==> src/rtl/lsu_rmw_seq.sv <==
// Read-modify-write sequencer between the LSU and a word-only, checksum-protected data memory.
// Sub-word stores become a read phase, a byte merge and a write phase; everything else is one phase.
module lsu_rmw_seq #(
  parameter int unsigned TIMEOUT = 255
) (
  input  logic        s_clk_i,
  input  logic        s_resetn_i,
  input  logic        s_req_val_i,
  output logic        s_req_rdy_o,
  input  logic        s_req_we_i,
  input  logic [3:0]  s_req_be_i,
  input  logic [31:0] s_req_add_i,
  input  logic [31:0] s_req_wdata_i,
  output logic        s_rsp_val_o,
  output logic [31:0] s_rsp_rdata_o,
  output logic        s_rsp_err_o,
  output logic        m_req_o,
  input  logic        m_gnt_i,
  output logic        m_we_o,
  output logic [31:0] m_add_o,
  output logic [31:0] m_wdata_o,
  input  logic        m_rvalid_i,
  input  logic [31:0] m_rdata_i,
  input  logic        m_err_i,
  output logic [1:0]  s_state_o
);

  typedef enum logic [1:0] {
    LSU_RMW_IDLE  = 2'b00,
    LSU_RMW_READ  = 2'b01,
    LSU_RMW_WRITE = 2'b10
  } lsu_rmw_state_e;

  typedef enum logic [1:0] {
    PH_REQ   = 2'b00,
    PH_RSP   = 2'b01,
    PH_MERGE = 2'b10
  } phase_e;

  localparam logic [7:0] CNT_LAST = 8'(TIMEOUT - 1);

  lsu_rmw_state_e state_q, state_d;
  phase_e         phase_q, phase_d;
  logic [7:0]     cnt_q, cnt_d;
  logic           we_q, we_d;
  logic [3:0]     be_q, be_d;
  logic [29:0]    add_q, add_d;
  logic [31:0]    wdata_q, wdata_d;
  logic           m_req_q, m_req_d;
  logic           m_we_q, m_we_d;
  logic [31:0]    m_wdata_q, m_wdata_d;
  logic           rsp_val_q, rsp_val_d;
  logic           rsp_err_q, rsp_err_d;
  logic [31:0]    rsp_rdata_q, rsp_rdata_d;
  logic           accept;
  logic           rsp_hit;
  logic [31:0]    merged;

  assign s_req_rdy_o = (state_q == LSU_RMW_IDLE) && s_resetn_i;
  assign accept      = s_req_val_i && s_req_rdy_o;
  // A grant and response in the same request cycle completes the phase at once.
  assign rsp_hit     = m_rvalid_i && ((phase_q == PH_RSP) || ((phase_q == PH_REQ) && m_gnt_i));

  always_comb begin
    merged = m_rdata_i;
    for (int unsigned i = 0; i < 4; i++) begin
      if (be_q[i]) merged[8*i +: 8] = wdata_q[8*i +: 8];
    end
  end

  always_comb begin
    state_d     = state_q;
    phase_d     = phase_q;
    cnt_d       = cnt_q;
    we_d        = we_q;
    be_d        = be_q;
    add_d       = add_q;
    wdata_d     = wdata_q;
    m_req_d     = m_req_q;
    m_we_d      = m_we_q;
    m_wdata_d   = m_wdata_q;
    rsp_val_d   = 1'b0;
    rsp_err_d   = 1'b0;
    rsp_rdata_d = rsp_rdata_q;
    case (state_q)
      LSU_RMW_IDLE: begin
        if (accept) begin
          we_d    = s_req_we_i;
          be_d    = s_req_be_i;
          add_d   = s_req_add_i[31:2];
          wdata_d = s_req_wdata_i;
          phase_d = PH_REQ;
          cnt_d   = '0;
          if (s_req_we_i && (s_req_be_i == '0)) begin
            rsp_val_d   = 1'b1;
            rsp_rdata_d = '0;
          end else if (s_req_we_i && (s_req_be_i == '1)) begin
            state_d   = LSU_RMW_WRITE;
            m_req_d   = 1'b1;
            m_we_d    = 1'b1;
            m_wdata_d = s_req_wdata_i;
          end else begin
            state_d = LSU_RMW_READ;
            m_req_d = 1'b1;
            m_we_d  = 1'b0;
          end
        end
      end
      LSU_RMW_READ, LSU_RMW_WRITE: begin
        if (phase_q == PH_MERGE) begin
          // Merged word was registered on the read response; issue the write now.
          m_req_d = 1'b1;
          m_we_d  = 1'b1;
          phase_d = PH_REQ;
          cnt_d   = '0;
        end else if (rsp_hit) begin
          m_req_d = 1'b0;
          cnt_d   = '0;
          if (state_q == LSU_RMW_WRITE) begin
            state_d     = LSU_RMW_IDLE;
            m_we_d      = 1'b0;
            rsp_val_d   = 1'b1;
            rsp_err_d   = m_err_i;
            rsp_rdata_d = '0;
          end else if (m_err_i) begin
            state_d   = LSU_RMW_IDLE;
            rsp_val_d = 1'b1;
            rsp_err_d = 1'b1;
            if (we_q) rsp_rdata_d = '0;
          end else if (!we_q) begin
            state_d     = LSU_RMW_IDLE;
            rsp_val_d   = 1'b1;
            rsp_rdata_d = m_rdata_i;
          end else begin
            state_d   = LSU_RMW_WRITE;
            phase_d   = PH_MERGE;
            m_wdata_d = merged;
          end
        end else if ((phase_q == PH_REQ) && m_gnt_i) begin
          m_req_d = 1'b0;
          phase_d = PH_RSP;
          cnt_d   = '0;
        end else if (cnt_q == CNT_LAST) begin
          state_d   = LSU_RMW_IDLE;
          m_req_d   = 1'b0;
          m_we_d    = 1'b0;
          rsp_val_d = 1'b1;
          rsp_err_d = 1'b1;
          if (we_q) rsp_rdata_d = '0;
        end else begin
          cnt_d = cnt_q + 8'd1;
        end
      end
      default: begin
        state_d   = LSU_RMW_IDLE;
        m_req_d   = 1'b0;
        m_we_d    = 1'b0;
        rsp_val_d = 1'b1;
        rsp_err_d = 1'b1;
      end
    endcase
  end

  always_ff @(posedge s_clk_i or negedge s_resetn_i) begin
    if (!s_resetn_i) begin
      state_q     <= LSU_RMW_IDLE;
      phase_q     <= PH_REQ;
      cnt_q       <= '0;
      we_q        <= 1'b0;
      be_q        <= '0;
      add_q       <= '0;
      wdata_q     <= '0;
      m_req_q     <= 1'b0;
      m_we_q      <= 1'b0;
      m_wdata_q   <= '0;
      rsp_val_q   <= 1'b0;
      rsp_err_q   <= 1'b0;
      rsp_rdata_q <= '0;
    end else begin
      state_q     <= state_d;
      phase_q     <= phase_d;
      cnt_q       <= cnt_d;
      we_q        <= we_d;
      be_q        <= be_d;
      add_q       <= add_d;
      wdata_q     <= wdata_d;
      m_req_q     <= m_req_d;
      m_we_q      <= m_we_d;
      m_wdata_q   <= m_wdata_d;
      rsp_val_q   <= rsp_val_d;
      rsp_err_q   <= rsp_err_d;
      rsp_rdata_q <= rsp_rdata_d;
    end
  end

  assign s_rsp_val_o   = rsp_val_q;
  assign s_rsp_err_o   = rsp_err_q;
  assign s_rsp_rdata_o = rsp_rdata_q;
  assign m_req_o       = m_req_q;
  assign m_we_o        = m_we_q;
  assign m_add_o       = {add_q, 2'b00};
  assign m_wdata_o     = m_wdata_q;
  assign s_state_o     = state_q;

endmodule

==> config.mk <==
export PLATFORM = asap7
export DESIGN_NAME = lsu_rmw_seq
export DESIGN_NICKNAME = d
export VERILOG_FILES = /design/src/rtl/lsu_rmw_seq.sv
export SDC_FILE = /design/constraint.sdc
export NUM_CORES = 1
export LEC_CHECK = 0
export BUFFER_PORTS_ARGS = -buffer_cell BUFx4_ASAP7_75t_R
export CAP_MARGIN = 20
export CORE_MARGIN = 1
export CORE_UTILIZATION = 28
export CORNER = WC
export DETAILED_ROUTE_END_ITERATION = 6
export GPL_ROUTABILITY_DRIVEN = 0
export PLACE_DENSITY_LB_ADDON = 0.2
export SYNTH_ARGS = -nofsm -noshare
export SYNTH_HDL_FRONTEND = slang
export SYNTH_SLANG_ARGS = --single-unit
==> constraint.sdc <==
# times in ps, capacitances in fF
create_clock -name s_clk_i -period 415 [get_ports s_clk_i]
set_input_delay 83 -clock s_clk_i [delete_from_list [all_inputs] [get_ports s_clk_i]]
set_output_delay 83 -clock s_clk_i [all_outputs]
set_load 2 [all_outputs]
==> metrics, run 1 <==
Avg Inst Size Synth 0.143 um^2; total CTS buffers 17; Clk network pwr share 16.0%; first-pass GRT wire length 5200 um; Req. time, crit path 512 ps; async set-reset flop share out of synthesis 100%; min-delay worst type primary input to flop; final setup fails 75; combinational power share 53.2%; Ys Warns 1; pin count of the biggest net entering global routing 62; most common cell after layout, fill and taps aside BUFx4; CP max FO 13; Cell Pwr Density 12000 mW/mm^2; drt drc 0; max_slew headroom 38.0%; synthesized area 123 um^2; Switch Pwr 0.712 mW; most frequent cells in the layout BUFx4 (202), DFFASRHQNx1 (147), TIEHIx1 (147); Routed Antenna Nets 0; failing checks negative setup slack; Yosys top cell area share 45.2%; cell taking the most area after synthesis DFFASRHQNx1; Root Driver BUFx4; post-synthesis cell type count 39; ys flop type DFFASRHQNx1; worst hold endpoint add_q[26]; Internal Power 1.34 mW; Leak 1990 nW; Pins Over Slew Limit 0; worst hold stages 3; GRT Overall Usage 7.96%; Worst R2R End m_wdata_o[18]; TritonCTS clock tree done; I/O Pins 210; first-iteration detailed-routing DRC count 219; Critical Path AT 532 ps; Crit. End Element flop; Die Y 23.0 um; Final period util 105%; Net Sw Frac 34.7%; clock latency on the worst-skew pair 131 ps; core area 434 um^2; Vias/cell 6.65; Max Clk Rate 2300 MHz; post-detail-place hpwl 2490 um; #FFs+latches synth 147; flop2flop setup slack -20 ps; Vias 9832; post-synthesis sequential area ratio 45.2%; crit path time final 435 ps; Post-DP Area 159 um^2; Die ar. 528 um^2; r2r worst-path depth 7; CTS sink cnt 147; vias in the first global route 9106; crit start category flop; final WL 3510 um; cells after synthesis 859; Final #Nets 1418; CTS H-tree depth 4; worst r2r src s_state_o[1]; Worst Skew 9.74 ps; Hold Vio Cnt, Final 0; final non-filler cell area 170 um^2; worst slew pin tran 198 ps; total gr overflow 0; width of the chip 23.0 um; maxcap violations 0; Reg clk slew, reported paths 23 ps; Starting Density 28.4%; mean routed wirelength per cell 2.37 um; share of layout cells above drive strength 1 46.8%; Fin Hold WS 17.7 ps; RSZ-0062 raised after global routing true; Syn-to-layout area delta 38.2%; HP Start s_req_add_i[28]; Fin Setup TNS -1008 ps; Core Util, Final 39.2%; Pre-Repair DR Iteration Count 4; outcome complete, but fails checks; Final WS setup -19.8 ps; critical path class flop to flop; ANT cells 0; Flop pwr share 30.8%; FP Rows 77; Clock Path Buffers 2; I/O Buffers 205; maximum VDD drop 0.00344 V; synth top area cells DFFASRHQNx1 (45%), OA211x2 (9.3%), OA31x2 (5.7%), AO21x1 (5.5%), NOR2x1 (5.5%)
-- worst max-delay path, stage by stage (launching register included) --
cell and delay (ps):
DFFASRHQNx1 97, BUFx3 41, BUFx2 35, AND3x1 27, AO32x2 75, BUFx6f 43, OA211x2 61, AOI21x1 19
-- worst max path at each step --
| stage | startpoint | endpoint | slack, ps | depth (start not counted) |
|---|---|---|---|---|
| floorplan | s_state_o[1] | m_wdata_o[12] | -1 | 7 |
| global placement | s_state_o[1] | m_wdata_o[30] | -36 | 6 |
| detailed placement | s_state_o[1] | s_rsp_rdata_o[18] | -37 | 7 |
| CTS | s_state_o[1] | s_req_rdy_o | -26 | 3 |
| global route | s_state_o[0] | m_wdata_o[19] | -32 | 8 |
| finish | s_state_o[1] | m_wdata_o[18] | -20 | 7 |
-- layout make-up --
type	instances	area, um^2
inverters	114	5.09
clock buffers	27	4.96
flip-flops and latches	147	55.7
well taps	154	4.49
clock inverters	5	0.408
tie cells	149	6.52
repair buffers	360	36.5
multi-input cells	522	56.6
fillers	2209	264
-- stage by stage --
stage | cells | worst slack, ps | total power [mW]
floorplan | 1006 | -1.14 | 1.34
global placement | 1388 | -36.1 | 1.69
detailed placement | 1388 | -37.0 | 1.69
CTS | 1475 | -26.0 | 2.06
global route | 1478 | -31.9 | 2.14
finish | 1478 | -19.8 | 2.05
-- metal layers --
metal	GRT usage, %	routed length, um	share of wire (%)
M6	0	0	0
M5	3.49	200	5.7
M4	2.14	247	7.0
M3	15.5	1670	48
M7	0	0	0
M2	18.0	1390	40
-- cell usage after synthesis, types with 2 or more instances --
master / instances
BUFx6f: 6
DFFASRHQNx1: 147
AOI21x1: 39
AND3x1: 7
AO21x2: 2
BUFx4f: 3
OA21x2: 6
AO32x1: 5
AND2x2: 69
NAND2x2: 3
AO21x1: 77
AO31x2: 2
BUFx3: 13
OA211x2: 98
NOR2x1: 77
NAND2x1: 39
INVx1: 111
OR4x1: 36
OR3x1: 6
BUFx2: 52
OR5x1: 3
OA31x2: 32
AND4x1: 4
OR2x2: 2
OAI21x1: 6
-- cell families after synthesis --
kind of cell              synth area share, %
xor gates and xnor gates                0.130
other                                  0.0710
DFF                                      45.2
AOI/OAI and AO/OA                        26.7
buffers and inverters                    9.11
and+or+nand+nor                          18.8
-- registers in the layout (all words and copies together) (netlist names) --
signal         flops
s_state_o          2
cnt_q              8
s_rsp_rdata_o     32
m_we_o             1
phase_q            2
s_rsp_val_o        1
s_rsp_err_o        1
m_req_o            1
wdata_q           32
we_q               1
add_q             30
m_wdata_o         32
be_q               4
-- what timing repair did --
item,in CTS,in global routing
gates resized for setup,39,21
hold endpoints to repair,50,0
cloned,6,1
setup buffers,15,2
hold buffers,34,0
pin swaps,66,15
endpoints found under the setup margin,92,106
-- power by group through the flow --
| stage | combinational, mW | clock, mW | sequential, mW |
|---|---|---|---|
| global route | 1.15 | 0.347 | 0.642 |
| finish | 1.09 | 0.328 | 0.632 |
| floorplan | 0.710 | 0 | 0.630 |
| CTS | 1.09 | 0.334 | 0.633 |
| global placement | 1.05 | 0 | 0.642 |
| detailed placement | 1.05 | 0 | 0.641 |
Note: power is estimated with default switching activity, not from simulation.
==> run 2, diff against run 1 <==
--- a/config.mk
+++ b/config.mk
@@ -12,7 +12,7 @@
 export CORNER = WC
 export DETAILED_ROUTE_END_ITERATION = 6
 export GPL_ROUTABILITY_DRIVEN = 0
-export PLACE_DENSITY_LB_ADDON = 0.2
+export PLACE_DENSITY = 0.52
 export SYNTH_ARGS = -nofsm -noshare
 export SYNTH_HDL_FRONTEND = slang
 export SYNTH_SLANG_ARGS = --single-unit
==> constraint.sdc (replaced) <==
# times in ps, capacitances in fF
create_clock -name s_clk_i -period 415 [get_ports s_clk_i]
set_input_delay 83 -clock s_clk_i [delete_from_list [all_inputs] [get_ports s_clk_i]]
set_output_delay 83 -clock s_clk_i [all_outputs]
set_load 5 [all_outputs]
==> run 2 against run 1 <==
  * The flow still finishes with violations (negative setup slack)
  * Sequential cell count is the same
  * Total power rose by 6.5%
  * Die area is the same
  * First-iteration DRC count is 4.1% lower
  * Sequential power barely moved
  * Maximum frequency is 4.2% lower
  * Largest cell class unchanged
  * Largest power group unchanged
==> metrics, run 2 (synthesis gave the netlist of run 1 again) <==
outcome complete, but fails checks (unchanged); failing checks negative setup slack (unchanged); most common cell after layout, fill and taps aside BUFx4 (unchanged); Critical Path AT 371 ps (was 532 ps); Leak 2000 nW (was 1990 nW); Post-DP Area 159 um^2 (about the same); Clock Path Buffers 2 (unchanged); first-iteration detailed-routing DRC count 210 (was 219); crit start category flop (unchanged); Vias 9750 (was 9832); Hold Vio Cnt, Final 0 (unchanged); Final WS setup -38.8 ps (was -19.8 ps); clock latency on the worst-skew pair 129 ps (was 131 ps); most frequent cells in the layout BUFx4 (202), DFFASRHQNx1 (147), TIEHIx1 (147) (unchanged); M2 wire length 1330 um (was 1390 um); Die ar. 528 um^2 (unchanged); Internal Power 1.35 mW (was 1.34 mW); Reg clk slew, reported paths 23 ps (about the same); vias in the first global route 9221 (was 9106); Core Util, Final 39.3% (was 39.2%); Crit. End Element output pin (was flop); share of layout cells above drive strength 1 46.4% (was 46.8%); Req. time, crit path 332 ps (was 512 ps); crit-path cells BUFx3, AND3x4, BUFx6f, BUFx12f (was BUFx3, BUFx2, AND3x1, AO32x2, BUFx6f, OA211x2, AOI21x1); critical path's largest stage delay 106 ps (was 97 ps); GRT Overall Usage 7.83% (was 7.96%); Routed Antenna Nets 0 (unchanged); Fin Setup TNS -2345 ps (was -1008 ps); RSZ-0062 raised after global routing true (unchanged); Pre-Repair DR Iteration Count 4 (unchanged); Syn-to-layout area delta 38.4% (was 38.2%); I/O Buffers 205 (unchanged); Worst path top cell family by delay flip-flops (was compound AO/OA/AOI/OAI gates); Starting Density 28.4% (unchanged); Final #Nets 1419 (was 1418); I/O Pins 210 (unchanged); post-detail-place hpwl 2450 um (was 2490 um); Vias/cell 6.60 (was 6.65); Cell Pwr Density 12800 mW/mm^2 (was 12000 mW/mm^2); total length of routed M3 wires 1600 um (was 1670 um); final setup fails 78 (was 75); wire length on M4 207 um (was 247 um); CTS H-tree depth 4 (unchanged); min-delay worst type primary input to async pin (was primary input to flop); Net Sw Frac 38.3% (was 34.7%); maxcap violations 0 (unchanged); Die Y 23.0 um (unchanged); Switch Pwr 0.837 mW (was 0.712 mW); Flop pwr share 28.8% (was 30.8%); critical path class flop to output pin (was flop to flop); first-pass GRT wire length 5140 um (was 5200 um); Fin Hold WS 19.5 ps (was 17.7 ps); mean routed wirelength per cell 2.29 um (was 2.37 um); maximum VDD drop 0.00353 V (was 0.00344 V); max_slew headroom 16.6% (was 38.0%); crit path time final 454 ps (was 435 ps); pin count of the biggest net entering global routing 74 (was 62); final WL 3380 um (was 3510 um); total gr overflow 0 (unchanged); width of the chip 23.0 um (unchanged); CTS sink cnt 147 (unchanged); Worst Skew 10.2 ps (was 9.74 ps); worst slew pin tran 267 ps (was 198 ps); ANT cells 0 (unchanged); Clk network pwr share 14.7% (was 16.0%); drt drc 0 (unchanged); total CTS buffers 17 (unchanged); core area 434 um^2 (unchanged); Max Clk Rate 2200 MHz (was 2300 MHz); Pins Over Slew Limit 0 (unchanged); combinational power share 56.5% (was 53.2%); CP max FO 3 (was 13); TritonCTS clock tree done (unchanged); CP Buf/Inv Count 3 (unchanged); slowest CP cell DFFASRHQNx1 (unchanged); Final period util 109% (was 105%); final non-filler cell area 171 um^2 (was 170 um^2); FP Rows 77 (unchanged); Root Driver BUFx4 (unchanged)
[run 2: cell count changes in the layout (fill, tap and decap cells not counted), moves of 2 or more]
cell and delta:
AND3x1 +2, AND4x1 +2, AND4x2 -2, BUFx12f +6, BUFx2 +4, BUFx3 -7, BUFx4f +2, BUFx5 +4
BUFx6f -7, INVx3 -2, INVx4 +4, INVx5 -2
[run 2: path summary, 6_finish.rpt]
kind,cells after the start,slack (ps),from,to
max,4,-39,s_state_o[0],s_req_rdy_o
min,3,19,s_resetn_i,m_wdata_o[7]
max reg2reg,9,-38,s_state_o[0],m_wdata_o[23]
min reg2reg,1,83,m_wdata_o[6],m_wdata_o[6]
max in group asynchronous,4,178,s_resetn_i,s_rsp_rdata_o[28]
min in group s_clk_i,3,20,s_req_add_i[8],add_q[6]
[run 2: routing by layer]
metal,part of all wire (%),track usage (%)
M5,7.2,3.94
M2,39,17.5
M3,47,15.2
M6,0,0
M7,0,0
M4,6.1,1.95
[run 2: area by class of cell]
class / count / area (um^2)
Clock buffer: 26 / 4.91
Inverter: 114 / 5.09
Clock inverter: 5 / 0.408
Fill cell: 2108 / 264
Multi-Input combinational cell: 522 / 56.4
Timing Repair Buffer: 361 / 37.1
Sequential cell: 147 / 55.7
Tie cell: 149 / 6.52
Tap cell: 154 / 4.49
[run 2: metrics by stage]
stage,power [mW],instances,setup WS (ps)
floorplan,1.47,1006,-1.14
global placement,1.83,1394,-29.8
detailed placement,1.83,1394,-32.6
CTS,2.20,1475,-45.9
global route,2.27,1478,-57.7
finish,2.18,1478,-38.8
[run 2: worst min-delay path, stage by stage]
cell    delay (ps)
BUFx2           20
BUFx6f          24
BUFx5           63
[run 2: repair_timing]
| item | in CTS | in global routing |
|---|---|---|
| endpoints found under the setup margin | 137 | 124 |
| hold buffers | 35 | 0 |
| setup buffers | 12 | 3 |
| gates cloned | 4 | 0 |
| pin swaps | 3 | 1 |
| endpoints found under the hold margin | 69 | 0 |
| gates resized for setup | 47 | 14 |
[run 2: power groups by stage]
| stage | combinational (mW) | sequential (mW) | clock, mW |
|---|---|---|---|
| 2_1_floorplan | 0.843 | 0.630 | 0 |
| 3_3_place_gp | 1.19 | 0.637 | 0 |
| 3_5_place_dp | 1.19 | 0.639 | 0 |
| 4_1_cts | 1.23 | 0.630 | 0.331 |
| 5_1_grt | 1.29 | 0.639 | 0.343 |
| 6_report | 1.23 | 0.629 | 0.322 |
==> run 3, diff against run 2 <==
--- a/config.mk
+++ b/config.mk
@@ -7,12 +7,13 @@
 export LEC_CHECK = 0
 export BUFFER_PORTS_ARGS = -buffer_cell BUFx4_ASAP7_75t_R
 export CAP_MARGIN = 20
+export CORE_ASPECT_RATIO = 1.5
 export CORE_MARGIN = 1
-export CORE_UTILIZATION = 28
+export CORE_UTILIZATION = 51
 export CORNER = WC
 export DETAILED_ROUTE_END_ITERATION = 6
 export GPL_ROUTABILITY_DRIVEN = 0
-export PLACE_DENSITY = 0.52
+export PLACE_DENSITY = 0.76
 export SYNTH_ARGS = -nofsm -noshare
 export SYNTH_HDL_FRONTEND = slang
 export SYNTH_SLANG_ARGS = --single-unit
==> run 3 against run 2 <==
  * The flow still finishes with violations (negative setup slack)
  * Sequential cell count stayed put
  * Utilization is 35 points higher
  * Maximum frequency is 1.3% lower
  * Clock-buffer cell count is 4 lower
  * Total power is 4.0% higher
  * Via count is 3.5% higher
  * Setup slack worse by 5.9 ps
  * Clock skew is 0.78 ps lower
  * Final cell count is 0.95% higher
  * Cell area is 3.6% higher
  * Largest power group unchanged
==> metrics, run 3 (synthesis gave the netlist of run 1 again) <==
final setup fails 101 (was 78); area occupied by multi-input gates 57.1 um^2 (was 56.4 um^2); Pre-Repair DR Iteration Count 4 (unchanged); Final WS setup -44.7 ps (was -38.8 ps); Critical Path Start s_state_o[1] (was s_state_o[0]); GRT Overall Usage 12.0% (was 7.83%); core area 239 um^2 (was 434 um^2); maximum VDD drop 0.00419 V (was 0.00353 V); min-delay worst type primary input to async pin (unchanged); Pins Over Slew Limit 0 (unchanged); Starting Density 51.6% (was 28.4%); Worst R2R End m_wdata_o[28] (was m_wdata_o[23]); vias in the first global route 9144 (was 9221); critical path class flop to flop (was flop to output pin); Hold Vio Cnt, Final 0 (unchanged); ANT cells 0 (unchanged); crit path time final 460 ps (was 454 ps); Vias/cell 6.76 (was 6.60); total CTS buffers 17 (unchanged); worst setup path end m_wdata_o[28] (was s_req_rdy_o); maxcap violations 0 (unchanged); I/O Buffers 205 (unchanged); Root Driver BUFx4 (unchanged); fill count 1149 (was 2108); sequential cell area 55.7 um^2 (unchanged); post-detail-place hpwl 2210 um (was 2450 um); outcome complete, but fails checks (unchanged); CP max FO 14 (was 3); Final period util 111% (was 109%); most frequent cells in the layout BUFx4 (202), DFFASRHQNx1 (147), TIEHIx1 (147) (unchanged); Cell Pwr Density 12900 mW/mm^2 (was 12800 mW/mm^2); Design Power 2.27 mW (was 2.18 mW); r2r worst-path depth 9 (unchanged); clock latency on the worst-skew pair 127 ps (was 129 ps); most common cell after layout, fill and taps aside BUFx4 (unchanged); mean routed wirelength per cell 2.14 um (was 2.29 um); total gr overflow 0 (unchanged); Req. time, crit path 506 ps (was 332 ps); worst slew pin tran 260 ps (was 267 ps); Die ar. 309 um^2 (was 528 um^2); width of the chip 14.7 um (was 23.0 um); Vias 10093 (was 9750); max_slew headroom 18.8% (was 16.6%); RSZ-0062 raised after global routing true (unchanged); Die Y 21.0 um (was 23.0 um); final WL 3190 um (was 3380 um); failing checks negative setup slack (unchanged); first-pass GRT wire length 4720 um (was 5140 um); Max Clk Rate 2180 MHz (was 2200 MHz); FP Rows 70 (was 77); Syn-to-layout area delta 43.4% (was 38.4%); TritonCTS clock tree done (unchanged); drt drc 0 (unchanged); pre-CTS setup slack -20.4 ps (was -32.6 ps); share of layout cells above drive strength 1 48.0% (was 46.4%); Leak 2210 nW (was 2000 nW); flop2flop setup slack -45 ps (was -38 ps); Crit. End Element flop (was output pin); CTS H-tree depth 4 (unchanged); Clock Path Buffers 2 (unchanged); CTS sink cnt 147 (unchanged); Routed Antenna Nets 0 (unchanged); first-iteration detailed-routing DRC count 252 (was 210); Reg clk slew, reported paths 24 ps (was 23 ps); crit start category flop (unchanged); worst r2r src s_state_o[1] (was s_state_o[0]); Worst Skew 9.38 ps (was 10.2 ps); pin count of the biggest net entering global routing 72 (was 74); Core Util, Final 74.0% (was 39.3%); I/O Pins 210 (unchanged); Final #Nets 1446 (was 1419); Critical Path AT 551 ps (was 371 ps)
==> run 3: report_power, final <==
part	total, mW	internal, mW	switching [mW]
clock	0.306	0.174	0.132
sequential	0.634	0.553	0.0801
combinational	1.33	0.672	0.658
==> run 3: metal layers <==
layer / wire length [um] / track usage (%)
M5: 131 / 3.83
M4: 361 / 3.14
M2: 1000 / 26.5
M7: 0 / 0
M3: 1700 / 25.4
M6: 0 / 0
==> run 3: timing repair <==
action | CTS | global route
hold buffers | 27 | 7
endpoints found under the hold margin | 42 | 7
pin swaps | 14 | 39
resized for setup | 52 | 87
setup buffers | 14 | 21
setup endpoints to repair | 76 | 144
cloned | 6 | 11
==> run 3: critical path, cell delays in order (launching register included) <==
cell and delay (ps):
DFFASRHQNx1 100, BUFx6f 40, BUFx6f 27, XOR2x2 66, BUFx6f 41, BUFx12f 32, BUFx3 29, NOR2x1 15
OA211x2 51, AOI21x1 21
==> run 3: how the worst min path moves through the flow <==
stage | endpoint | slack [ps] | cells past startpoint | start
after floorplan | add_q[0] | 55 | 0 | s_resetn_i
after global placement | m_wdata_o[28] | 83 | 1 | m_wdata_o[28]
after detailed placement | m_wdata_o[31] | 84 | 1 | m_wdata_o[31]
after CTS | wdata_q[14] | 0.3 | 2 | s_req_wdata_i[14]
after global routing | add_q[22] | 3 | 3 | s_resetn_i
final | s_state_o[1] | 10 | 3 | s_resetn_i
==> run 3: cell type report <==
type / instances / share of cell area [%]
multi-input cells: 522 / 32.3
flip-flops and latches: 147 / 31.5
repair buffers: 388 / 24.3
tie cells: 149 / 3.69
inverters: 114 / 2.91
clock buffers: 22 / 2.39
well taps: 140 / 2.31
clock inverters: 10 / 0.487
==> run 3: through the flow <==
| step | hold WS, ps | TNS (ps) | area, um^2 | std cells |
|---|---|---|---|---|
| floorplan | 54.8 | -16.9 | 130 | 1006 |
| global placement | 83.4 | -823 | 158 | 1375 |
| detailed placement | 83.7 | -1011 | 158 | 1375 |
| CTS | 0.330 | -2536 | 169 | 1454 |
| global route | 3.01 | -3744 | 177 | 1492 |
| finish | 9.70 | -2916 | 177 | 1492 |
